**src/rtl/shared_mem_pkg.sv**
```systemverilog
// Shared definitions for the PE-side shared-memory master: FSM states,
// default sizing and the address legality check.
package shared_mem_pkg;

  typedef enum logic [1:0] {IDLE, ISSUE, WAIT, RESP} state_t;

  localparam int MEM_WORDS_DEF = 256;
  localparam int ERR_CNT_W_DEF = 8;
  localparam logic [ERR_CNT_W_DEF-1:0] ERR_CNT_SAT = '1;

  // Legal means word aligned and the word index falls inside the memory.
  function automatic logic addr_legal(input logic [31:0] addr, input logic [31:0] words);
    return (addr[1:0] == 2'b00) && ({2'b00, addr[31:2]} < words);
  endfunction

endpackage

```
**src/rtl/shared_mem_master.sv**
```systemverilog
// Single-outstanding load/store initiator for the shared-memory port.
// Requests are range/alignment checked; illegal ones answer with rsp_err without touching memory.
module shared_mem_master
  import shared_mem_pkg::*;
#(
  parameter int MEM_WORDS = MEM_WORDS_DEF,
  parameter int DATA_W    = 32,
  parameter int ERR_CNT_W = ERR_CNT_W_DEF
) (
  input  logic                 clk,
  input  logic                 rst,
  input  logic                 req_valid,
  output logic                 req_ready,
  input  logic                 req_write,
  input  logic [31:0]          req_addr,
  input  logic [DATA_W-1:0]    req_wdata,
  output logic                 rsp_valid,
  input  logic                 rsp_ready,
  output logic [DATA_W-1:0]    rsp_rdata,
  output logic                 rsp_err,
  output logic [31:0]          mem_address,
  output logic [DATA_W-1:0]    mem_write_data,
  output logic                 mem_read,
  output logic                 mem_write,
  input  logic [DATA_W-1:0]    mem_read_data,
  output logic [ERR_CNT_W-1:0] err_count
);

  localparam logic [ERR_CNT_W-1:0] ERR_MAX = '1;

  state_t state, state_nxt;
  logic   wr_q;
  logic   accept;
  logic   legal;

  always_comb begin
    req_ready = (state == IDLE) && !rst;
    accept    = req_valid && req_ready;
    legal     = addr_legal(req_addr, 32'(MEM_WORDS));
    state_nxt = state;
    case (state)
      IDLE:    if (accept) state_nxt = legal ? ISSUE : RESP;
      ISSUE:   state_nxt = wr_q ? RESP : WAIT;
      WAIT:    state_nxt = RESP;
      RESP:    if (rsp_ready) state_nxt = IDLE;
      default: state_nxt = IDLE;
    endcase
  end

  // Strobes and rsp_valid are registered from the next state so they are
  // clean flops and drop in the same edge that resets the FSM.
  always_ff @(posedge clk) begin
    if (rst) begin
      state          <= IDLE;
      wr_q           <= 1'b0;
      mem_address    <= '0;
      mem_write_data <= '0;
      mem_read       <= 1'b0;
      mem_write      <= 1'b0;
      rsp_valid      <= 1'b0;
      rsp_err        <= 1'b0;
      rsp_rdata      <= '0;
      err_count      <= '0;
    end else begin
      state     <= state_nxt;
      mem_read  <= accept && legal && !req_write;
      mem_write <= accept && legal && req_write;
      rsp_valid <= (state_nxt == RESP);
      if (accept) begin
        wr_q      <= req_write;
        rsp_err   <= !legal;
        rsp_rdata <= '0;
        if (legal) begin
          mem_address    <= {2'b00, req_addr[31:2]};
          mem_write_data <= req_wdata;
        end else if (err_count != ERR_MAX) begin
          err_count <= err_count + 1'b1;
        end
      end
      if (state == WAIT) rsp_rdata <= mem_read_data;
    end
  end

endmodule
```
**config.mk**
```make
export PLATFORM = asap7
export DESIGN_NAME = shared_mem_master
export DESIGN_NICKNAME = d
export VERILOG_FILES = /design/src/rtl/shared_mem_pkg.sv /design/src/rtl/shared_mem_master.sv
export SDC_FILE = /design/constraint.sdc
export NUM_CORES = 1
export LEC_CHECK = 0
export BUFFER_PORTS_ARGS = -buffer_cell BUFx2_ASAP7_75t_R
export CORE_MARGIN = 1
export CORE_UTILIZATION = 34
export CORNER = BC
export CTS_BUF_LIST = BUFx16f_ASAP7_75t_R
export DETAILED_ROUTE_END_ITERATION = 16
export GPL_TIMING_DRIVEN = 0
export PLACE_DENSITY = 0.69
export SLEW_MARGIN = 20
export SYNTH_ARGS = -nofsm -noshare
export SYNTH_HDL_FRONTEND = slang
export SYNTH_SLANG_ARGS = --single-unit
```
**constraint.sdc**
```tcl
# times in ps, capacitances in fF
create_clock -name clk -period 370 [get_ports clk]
set_input_delay 37 -clock clk [delete_from_list [all_inputs] [get_ports clk]]
set_output_delay 37 -clock clk [all_outputs]
set_load 0.5 [all_outputs]
```
==> out/results.md, run 1 <==
| Step | Item | Value |
|:---|:---|:---|
| outcome | Result of the run | finished clean |
| critical path | Cell type group with the largest total delay on the critical path | simple AND/OR/NAND/NOR gates |
| critical path | Endpoint kind of the worst setup timing path | flop |
| critical path | Number of stages on the worst setup path | 7 |
| layout | Layout Area Growth over Synthesis | 33.7% |
| timing | Final-report max-slew violation count | 0 |
| synthesis | Ys Warns | 1 |
| grt | Overall overflow remaining after global route | 0 |
| critical path | Launching element type of the critical path | flop |
| cts | Clock-pin transition on the worst setup and hold timing paths | 11 ps |
| timing | Final Hold Fails | 0 |
| critical path | CP startpoint | state[0]$_SDFF_PP0_ |
| place | GP Congestion | 0.543 |
| critical path | Worst-path cell with the longest stage delay | DFFHQNx1 |
| cts | Clock tree from TritonCTS | done |
| critical path | Number of cell instances on the worst register-to-register path | 7 |
| cts | Root Driver | BUFx16f |
| synthesis | Number of cells produced by synthesis | 512 |
| power | Worst-case vdd ir drop | 4120 uV |
| floorplan | Width of the die | 15.9 um |
| floorplan | Initial cell density of the core | 0.344 |
| job | Maximum Capacitance Violations | 0 |
| cts | Number of buffers inserted for hold repair after clock tree synthesis | 0 |
| critical path | Critical path peak fanout | 10 |
| synthesis | Post-synthesis register bit count | 109 |
| place | Count of placed standard cells including taps | 821 |
| critical path | Arrival time at the worst endpoint | 236 ps |
| timing | Period utilisation layout | 0.558 |
| floorplan | IO Count | 210 |
| critical path | Critical path start-end classification | flop to flop |
| synthesis | Synthesized area divided by synthesized cell count | 0.128 um^2 |
| place | Detailed placement HPWL | 1.19 mm |
| synthesis | Sequential share of the synthesized area | 0.486 |
| cts | Clock latency reported for the late side of the worst-skew pair | 38 ps |
| critical path | Worst R2R Start | state[0]$_SDFF_PP0_ |
| layout | Fillcell total | 1000 |
| drt | Total wirelength of the detailed-routed design | 1.53 mm |
| drt | Detailed Route Iter0 Violations | 151 |
| timing | Skew final | 3.04 ps |
| layout | Post-layout nets | 831 |
| grt | Wire length of the first global-routing pass | 2.38 mm |
| drt | Via density per instance | 5.97 |
| floorplan | DIE AREA | 252 um^2 |
| worst hold path | Path type of the worst min-delay path | input port to flop |
| drt | Count of nets left with antenna violations after detail routing | 0 |
| timing | Worst slew pin tran | 53.6 ps |
| worst hold path | Critical hold path startpoint | req_write |
| critical path | Cell breakdown of the critical path | AND2x2, NAND3x1, OR4x1, BUFx6f, BUFx4f, NAND2x1, OA211x2 |
| critical path | Crit path buffers/inverters | 2 |
| floorplan | Core Footprint | 190 um^2 |
| timing | Total negative slack for setup checks | 0 ps |
| critical path | Setup slack on the worst flop-to-flop path | 163 ps |
| grt | All-layer global routing usage | 0.0739 |
| synthesis | Distinct cells, synth | 25 |
| layout | Share of final-layout standard cells stronger than drive strength 1 | 0.422 |
| cts | Clock net sink count | 109 |
| grt | Maximum number of pins on one net before global-route repair | 19 |
| timing | Max Clock Freq | 4840 MHz |
| layout | Number of antenna diodes | 0 |
| timing | Unrepaired setup endpoints after global routing | false |
| synthesis | Cell area after synthesis | 65.4 um^2 |
| drt | Remaining design rule violation count | 0 |
| timing | Min cycle time layout | 207 ps |
| floorplan | Overall die height | 15.9 um |
| cts | Number of buffers created by CTS | 9 |
| drt | Total iterations of the first detailed-routing run | 4 |
| critical path | Reg-to-reg endpoint | mem_write_data[26]$_SDFFE_PP0P_ |
| timing | Worst-case headroom to the max-slew limit | 0.832 |
| power | P per Cell Area | 12100 nW/um^2 |
| drt | Vias post-DR | 4997 |
| drt | Average wire per standard cell | 1.83 um |
| cts | Maximum number of buffers from clock root to sink | 2 |
| cts | Post-CTS Setup Bufs | 0 |
| floorplan | Std cell rows | 51 |
| place | PortBufs | 206 |
| layout | Non-filler instance count after layout | 837 |
| critical path | Critical path data required time | 400 ps |
| cts | PostCTS Resize Cnt | 0 |
| power | Leakage power summed over all cells | 56.8 nW |
| grt | Vias in the first global route | 4873 |
| cts | Number of H-tree levels | 3 |
| critical path | Peak per-stage delay on the critical path | 45 ps |
| critical path | End of the critical path | mem_write_data[26]$_SDFFE_PP0P_ |
| timing | # setup viols final | 0 |
==> registers in the layout (all words and copies together), names as in the netlist, 2 cells and up <==
name,flops
mem_write_data,32
rsp_rdata,32
err_count,8
state,2
mem_address,30
==> cell type report <==
class                   count  area (um^2)  share of cell area
multi-input cells         256         25.4               0.290
repair buffers            206         15.0               0.172
plain buffers              37         3.43              0.0392
inverters                 109         4.77              0.0545
clock buffers              11         3.53              0.0404
well taps                 102         2.97              0.0340
tie cells                   2       0.0875             0.00100
clock inverters             5        0.452             0.00517
flip-flops and latches    109         31.8               0.364
==> per-stage QoR <==
step	hold slack [ps]	setup slack, ps	total power, mW	area, um^2	utilization
finish	9.65	163	1.06	87.4	0.459
global route	8.50	157	1.08	87.4	0.459
CTS	7.69	164	1.06	87.4	0.459
global placement	38.6	138	0.603	83.4	0.438
floorplan	33.4	159	0.556	65.4	-
detailed placement	39.1	137	0.603	83.4	0.438
==> worst register-to-register path: cells and delay by family (launching register included) <==
family,cells,stage delay (ps)
buf+inv,2,38
flops,1,45
simple gates,4,94
compound gates,1,20
==> cells in the final DEF (no fill, tap or decap), drive strengths merged <==
cell    instances
AND2            3
AND3           31
AND4            2
AND5            1
AO21            5
AOI21          36
AOI211          2
BUF           254
DFFHQN        109
INV           114
NAND2          76
NAND3           1
NOR2            4
NOR3            1
OA21            5
OA211          43
OAI21           1
OR3            35
OR4             6
OR5             4
TIELO           2
==> layer usage <==
metal  up-vias  GRT usage  wire, um
M7           -          0         0
M6           0          0         0
M5           0     0.0308       103
M4         122     0.0413       225
M3         342      0.123       597
M2        2471      0.173       602
M1        2062          -         -
==> where the power goes <==
group / internal [mW] / switching [mW] / leakage, nW
registers: 0.466 / 0.00798 / 17.9
clock network: 0.278 / 0.188 / 3.93
logic: 0.0557 / 0.0595 / 34.9
==> cell usage after synthesis, drive strengths merged <==
| cell type | instances | share of area |
|---|---|---|
| AND2 | 3 | 0.0040 |
| OAI21 | 1 | 0.0018 |
| OR5 | 4 | 0.0071 |
| DFFHQN | 109 | 0.49 |
| AND5 | 1 | 0.0018 |
| AND3 | 31 | 0.041 |
| AOI21 | 36 | 0.064 |
| NOR2 | 4 | 0.0053 |
| AO21 | 5 | 0.0067 |
| AND4 | 2 | 0.0031 |
| OA21 | 5 | 0.0078 |
| NAND3 | 1 | 0.0025 |
| OR3 | 35 | 0.047 |
| NAND2 | 76 | 0.10 |
| BUF | 37 | 0.052 |
| OA211 | 43 | 0.077 |
| INV | 109 | 0.073 |
| AOI211 | 2 | 0.0053 |
| OR4 | 6 | 0.0094 |
| TIELO | 1 | 0.00067 |
| NOR3 | 1 | 0.0025 |
==> worst min path at each step <==
stage                                end  cells after the start  slack, ps
2_1_floorplan        mem_read$_SDFF_PP0_                      1         33
3_3_place_gp   err_count[7]$_SDFFE_PP0P_                      1         39
3_5_place_dp   err_count[7]$_SDFFE_PP0P_                      1         39
4_1_cts              mem_read$_SDFF_PP0_                      2          8
5_1_grt              mem_read$_SDFF_PP0_                      2          8
6_report             mem_read$_SDFF_PP0_                      2         10
==> cells by family (layout without fill, tap and decap cells) <==
family,count (synthesis),in the layout,share of synthesized area
other cells,1,2,0.000669
simple gates,164,164,0.226
compound gates,92,92,0.163
buf+inv,146,368,0.125
flops,109,109,0.486
No activity file was read; power rests on OpenSTA's default activity.
==> inputs of run 2 (changes only) <==
--- a/config.mk
+++ b/config.mk
@@ -5,6 +5,7 @@
 export SDC_FILE = /design/constraint.sdc
 export NUM_CORES = 1
 export LEC_CHECK = 0
+export ABC_AREA = 1
 export BUFFER_PORTS_ARGS = -buffer_cell BUFx2_ASAP7_75t_R
 export CORE_MARGIN = 1
 export CORE_UTILIZATION = 34
==> constraint.sdc (replaced) <==
# times in ps, capacitances in fF
create_clock -name clk -period 195 [get_ports clk]
set_input_delay 19.5 -clock clk [delete_from_list [all_inputs] [get_ports clk]]
set_output_delay 19.5 -clock clk [all_outputs]
set_load 0.5 [all_outputs]
==> run 2 against run 1 <==
Combinational power up 130%; largest power group unchanged; critical path type unchanged; clock power is 83% higher; worst setup slack worse by 160 ps; clock skew is 1.0 ps higher; cell count grew 3.6%.
==> out/results.md, run 2 <==
| Step | Item | Value | vs previous |
|:---|:---|:---|:---|
| drt | Average wire per standard cell | 1.74 um | was 1.83 um |
| synthesis | Most frequent cell after synthesis | INVx1 |  |
| place | Setup slack at placement | -1.48 ps | was 137 ps |
| critical path | Launching element type of the critical path | flop | unchanged |
| power | P per Cell Area | 21900 nW/um^2 | was 12100 nW/um^2 |
| critical path | Critical path data required time | 230 ps | was 400 ps |
| layout | Post-layout nets | 859 | was 831 |
| synthesis | Area leader, netlist | DFFHQNx1 | unchanged |
| layout | Commonest non-fill, non-tap cells in the layout | BUFx2, INVx1, DFFHQNx1 | unchanged |
| drt | Remaining design rule violation count | 0 | unchanged |
| synthesis | Number of cells produced by synthesis | 539 | was 512 |
| timing | Skew final | 4.04 ps | was 3.04 ps |
| grt | M3 usage in global routing | 0.131 | was 0.123 |
| critical path | Worst-path cell with the longest stage delay | DFFHQNx2 | was DFFHQNx1 |
| layout | Multi-input combinational cell area | 27.9 um^2 | was 25.4 um^2 |
| cts | Number of H-tree levels | 3 | unchanged |
| place | Count of placed standard cells including taps | 850 | was 821 |
| floorplan | Width of the die | 16.3 um | was 15.9 um |
| synthesis | Synthesized area divided by synthesized cell count | 0.129 um^2 | was 0.128 um^2 |
| synthesis | Largest cells by area after synthesis | DFFHQNx1, INVx1, AOI21x1, AO22x1, OA21x2 | was DFFHQNx1, NAND2x1, OA211x2, INVx1, AOI21x1 |
| layout | Layout Area Growth over Synthesis | 32.3% | was 33.7% |
| timing | Final-report max-slew violation count | 0 | unchanged |
| layout | Non-filler instance count after layout | 867 | was 837 |
| cts | Post-CTS Setup Bufs | 0 | unchanged |
| place | PortBufs | 206 | unchanged |
| job | Maximum Capacitance Violations | 0 | unchanged |
| timing | Period utilisation layout | 0.958 | was 0.558 |
| grt | M4 Usage GRT | 0.0326 | was 0.0413 |
| critical path | Critical Path Most Common Cell | NOR2x1 |  |
| grt | M2 usage in global routing | 0.150 | was 0.173 |
| drt | Vias post-DR | 4905 | was 4997 |
| critical path | Arrival time at the worst endpoint | 221 ps | was 236 ps |
| floorplan | Std cell rows | 52 | was 51 |
| layout | Share of final-layout standard cells stronger than drive strength 1 | 0.490 | was 0.422 |
| drt | Count of nets left with antenna violations after detail routing | 0 | unchanged |
| drt | Detailed Route Iter0 Violations | 88 | was 151 |
| synthesis | Leading register cell type out of synthesis | DFFHQNx1 | unchanged |
| floorplan | DIE AREA | 265 um^2 | was 252 um^2 |
| timing | # setup viols final | 0 | unchanged |
| synthesis | Area share of the largest cell type after synthesis | 0.458 | was 0.486 |
| critical path | Critical path peak fanout | 7 | was 10 |
| critical path | Peak per-stage delay on the critical path | 48 ps | was 45 ps |
| floorplan | IO Count | 210 | unchanged |
| worst hold path | Path type of the worst min-delay path | input port to flop | unchanged |
| place | GP Congestion | 0.553 | was 0.543 |
| synthesis | Post-synthesis register bit count | 109 | unchanged |
| drt | Total iterations of the first detailed-routing run | 3 | was 4 |
| grt | Wire length of the first global-routing pass | 2.36 mm | was 2.38 mm |
| cts | Clock-pin transition on the worst setup and hold timing paths | 12 ps | was 11 ps |
| cts | Number of buffers created by CTS | 9 | unchanged |
| floorplan | Core Footprint | 200 um^2 | was 190 um^2 |
| critical path | Cell breakdown of the critical path | NOR2x1, NAND3x1, NOR3x1, NAND2x1, NOR2x2, OAI21x1, NOR2x1 | was AND2x2, NAND3x1, OR4x1, BUFx6f, BUFx4f, NAND2x1, OA211x2 |
| grt | Maximum number of pins on one net before global-route repair | 20 | was 19 |
| layout | Fillcell total | 1073 | was 1000 |
| synthesis | Distinct cells, synth | 28 | was 25 |
| power | Worst-case vdd ir drop | 7170 uV | was 4120 uV |
| cts | Clock tree from TritonCTS | done | unchanged |
| floorplan | Overall die height | 16.3 um | was 15.9 um |
| drt | Total wirelength of the detailed-routed design | 1.51 mm | was 1.53 mm |
| layout | Leading cell type in the layout, fill and taps excluded | BUFx2 | unchanged |
| layout | Biggest registers after layout | mem_write_data x32, rsp_rdata x32, mem_address x30 | unchanged |
| synthesis | Share of async-settable or async-resettable flops after synthesis | 0 | unchanged |
| timing | Final Hold Fails | 0 | unchanged |
| cts | Maximum number of buffers from clock root to sink | 2 | unchanged |
| grt | Vias in the first global route | 4873 | unchanged |
| timing | Min cycle time layout | 187 ps | was 207 ps |
| drt | Via density per instance | 5.66 | was 5.97 |
| grt | Gr busiest metal | M2 | unchanged |
| layout | Area of all placed cells without fillers | 91.9 um^2 | was 87.4 um^2 |
| power | Leakage power summed over all cells | 57.5 nW | was 56.8 nW |
| floorplan | Initial cell density of the core | 0.347 | was 0.344 |
| place | Placed standard-cell area | 87.6 um^2 | was 83.4 um^2 |
| outcome | Result of the run | finished clean | unchanged |
| timing | Worst-case headroom to the max-slew limit | 0.842 | was 0.832 |
| timing | Worst slew pin tran | 50.6 ps | was 53.6 ps |
| layout | Total area of sequential cells | 31.8 um^2 | about the same |
| timing | Max Clock Freq | 5350 MHz | was 4840 MHz |
| layout | Number of antenna diodes | 0 | unchanged |
| critical path | Critical path start-end classification | flop to flop | unchanged |
| cts | Clock latency reported for the late side of the worst-skew pair | 40 ps | was 38 ps |
| timing | Least setup slack across all paths after layout | 8.12 ps | was 163 ps |
| synthesis | Cell area after synthesis | 69.5 um^2 | was 65.4 um^2 |
| critical path | Endpoint kind of the worst setup timing path | flop | unchanged |
| synthesis | Sequential share of the synthesized area | 0.458 | was 0.486 |
| synthesis | Commonest cells in the synthesized netlist | INVx1, DFFHQNx1, AOI21x1 | was DFFHQNx1, INVx1, NAND2x1 |
| cts | Root Driver | BUFx16f | unchanged |
| grt | All-layer global routing usage | 0.0701 | was 0.0739 |
| place | Detailed placement HPWL | 1.19 mm | about the same |
| synthesis | Ys Warns | 1 | unchanged |
| cts | Clock net sink count | 109 | unchanged |
| grt | Overall overflow remaining after global route | 0 | unchanged |
-- run 2: cell types whose count changed after synthesis, moves of 17 or more --
| cell | previous run | this run |
|---|---|---|
| AND2x2 | 3 | 35 |
| AND3x1 | 31 | 0 |
| AO22x1 | 0 | 32 |
| INVx1 | 109 | 146 |
| NAND2x1 | 76 | 5 |
| NOR2x1 | 4 | 21 |
| OA211x2 | 43 | 23 |
| OA21x2 | 5 | 41 |
| OR3x1 | 35 | 0 |
-- run 2: cell type report --
type | instances | share of cell area
Multi-Input combinational cell | 244 | 0.304
Tie cell | 2 | 0.000952
Inverter | 151 | 0.0730
Buffer | 34 | 0.0352
Tap cell | 104 | 0.0330
Clock buffer | 10 | 0.0349
Sequential cell | 109 | 0.346
Clock inverter | 6 | 0.00889
Timing Repair Buffer | 207 | 0.164
-- run 2: through the flow --
| stage | total power, mW | utilization | TNS (ps) | hold slack [ps] |
|---|---|---|---|---|
| after floorplan | 1.09 | - | 0 | 21.7 |
| after global placement | 1.18 | 0.438 | -0.0841 | 34.9 |
| after detailed placement | 1.18 | 0.438 | -2.46 | 35.1 |
| after CTS | 2.03 | 0.458 | 0 | 0.874 |
| after global routing | 2.06 | 0.459 | -0.840 | 1.68 |
| final | 2.01 | 0.459 | 0 | 2.08 |
-- run 2: cell families (layout without fill, tap and decap cells) --
kind of cell	count (synthesis)	in the layout	share of synthesized area
other cells	1	2	0.000630
buf+inv	185	408	0.143
compound gates	158	158	0.264
simple gates	81	81	0.123
xor+xnor	5	5	0.0115
flops	109	109	0.458
-- run 2: timing repair --
action / CTS / global route
hold buffers: 1 / 0
hold endpoints to repair: 2 / 0
resized for setup: 0 / 4
endpoints found under the setup margin: 0 / 7
-- run 2: worst max-delay path, delay by kind of cell (launching register included) --
family	cells	cell delay (ps)
compound gates	1	15
flops	1	48
simple gates	6	116
-- run 2: layer usage --
metal | part of all wire | wire, um
M5 | 0.074 | 112
M3 | 0.44 | 661
M2 | 0.39 | 592
M7 | 0 | 0
M6 | 0 | 0
M4 | 0.097 | 146
-- run 2: final timing paths --
path                             startpoint                         endpoint  slack [ps]  cells past startpoint
hold / removal                req_wdata[16]  mem_write_data[16]$_SDFFE_PP0P_           2                      4
hold reg to reg        rsp_err$_SDFFE_PP0P_             rsp_err$_SDFFE_PP0P_          42                      1
setup reg to reg  err_count[0]$_SDFFE_PP0P_        err_count[0]$_SDFFE_PP0P_           8                      7
setup / recovery  err_count[0]$_SDFFE_PP0P_        err_count[0]$_SDFFE_PP0P_           8                      7
-- run 2: where the power goes --
part / internal [mW] / total, mW / leakage (nW) / switching [mW]
Sequential: 0.886 / 0.896 / 18.0 / 0.0104
Combinational: 0.134 / 0.259 / 35.8 / 0.125
Clock: 0.489 / 0.854 / 3.75 / 0.365
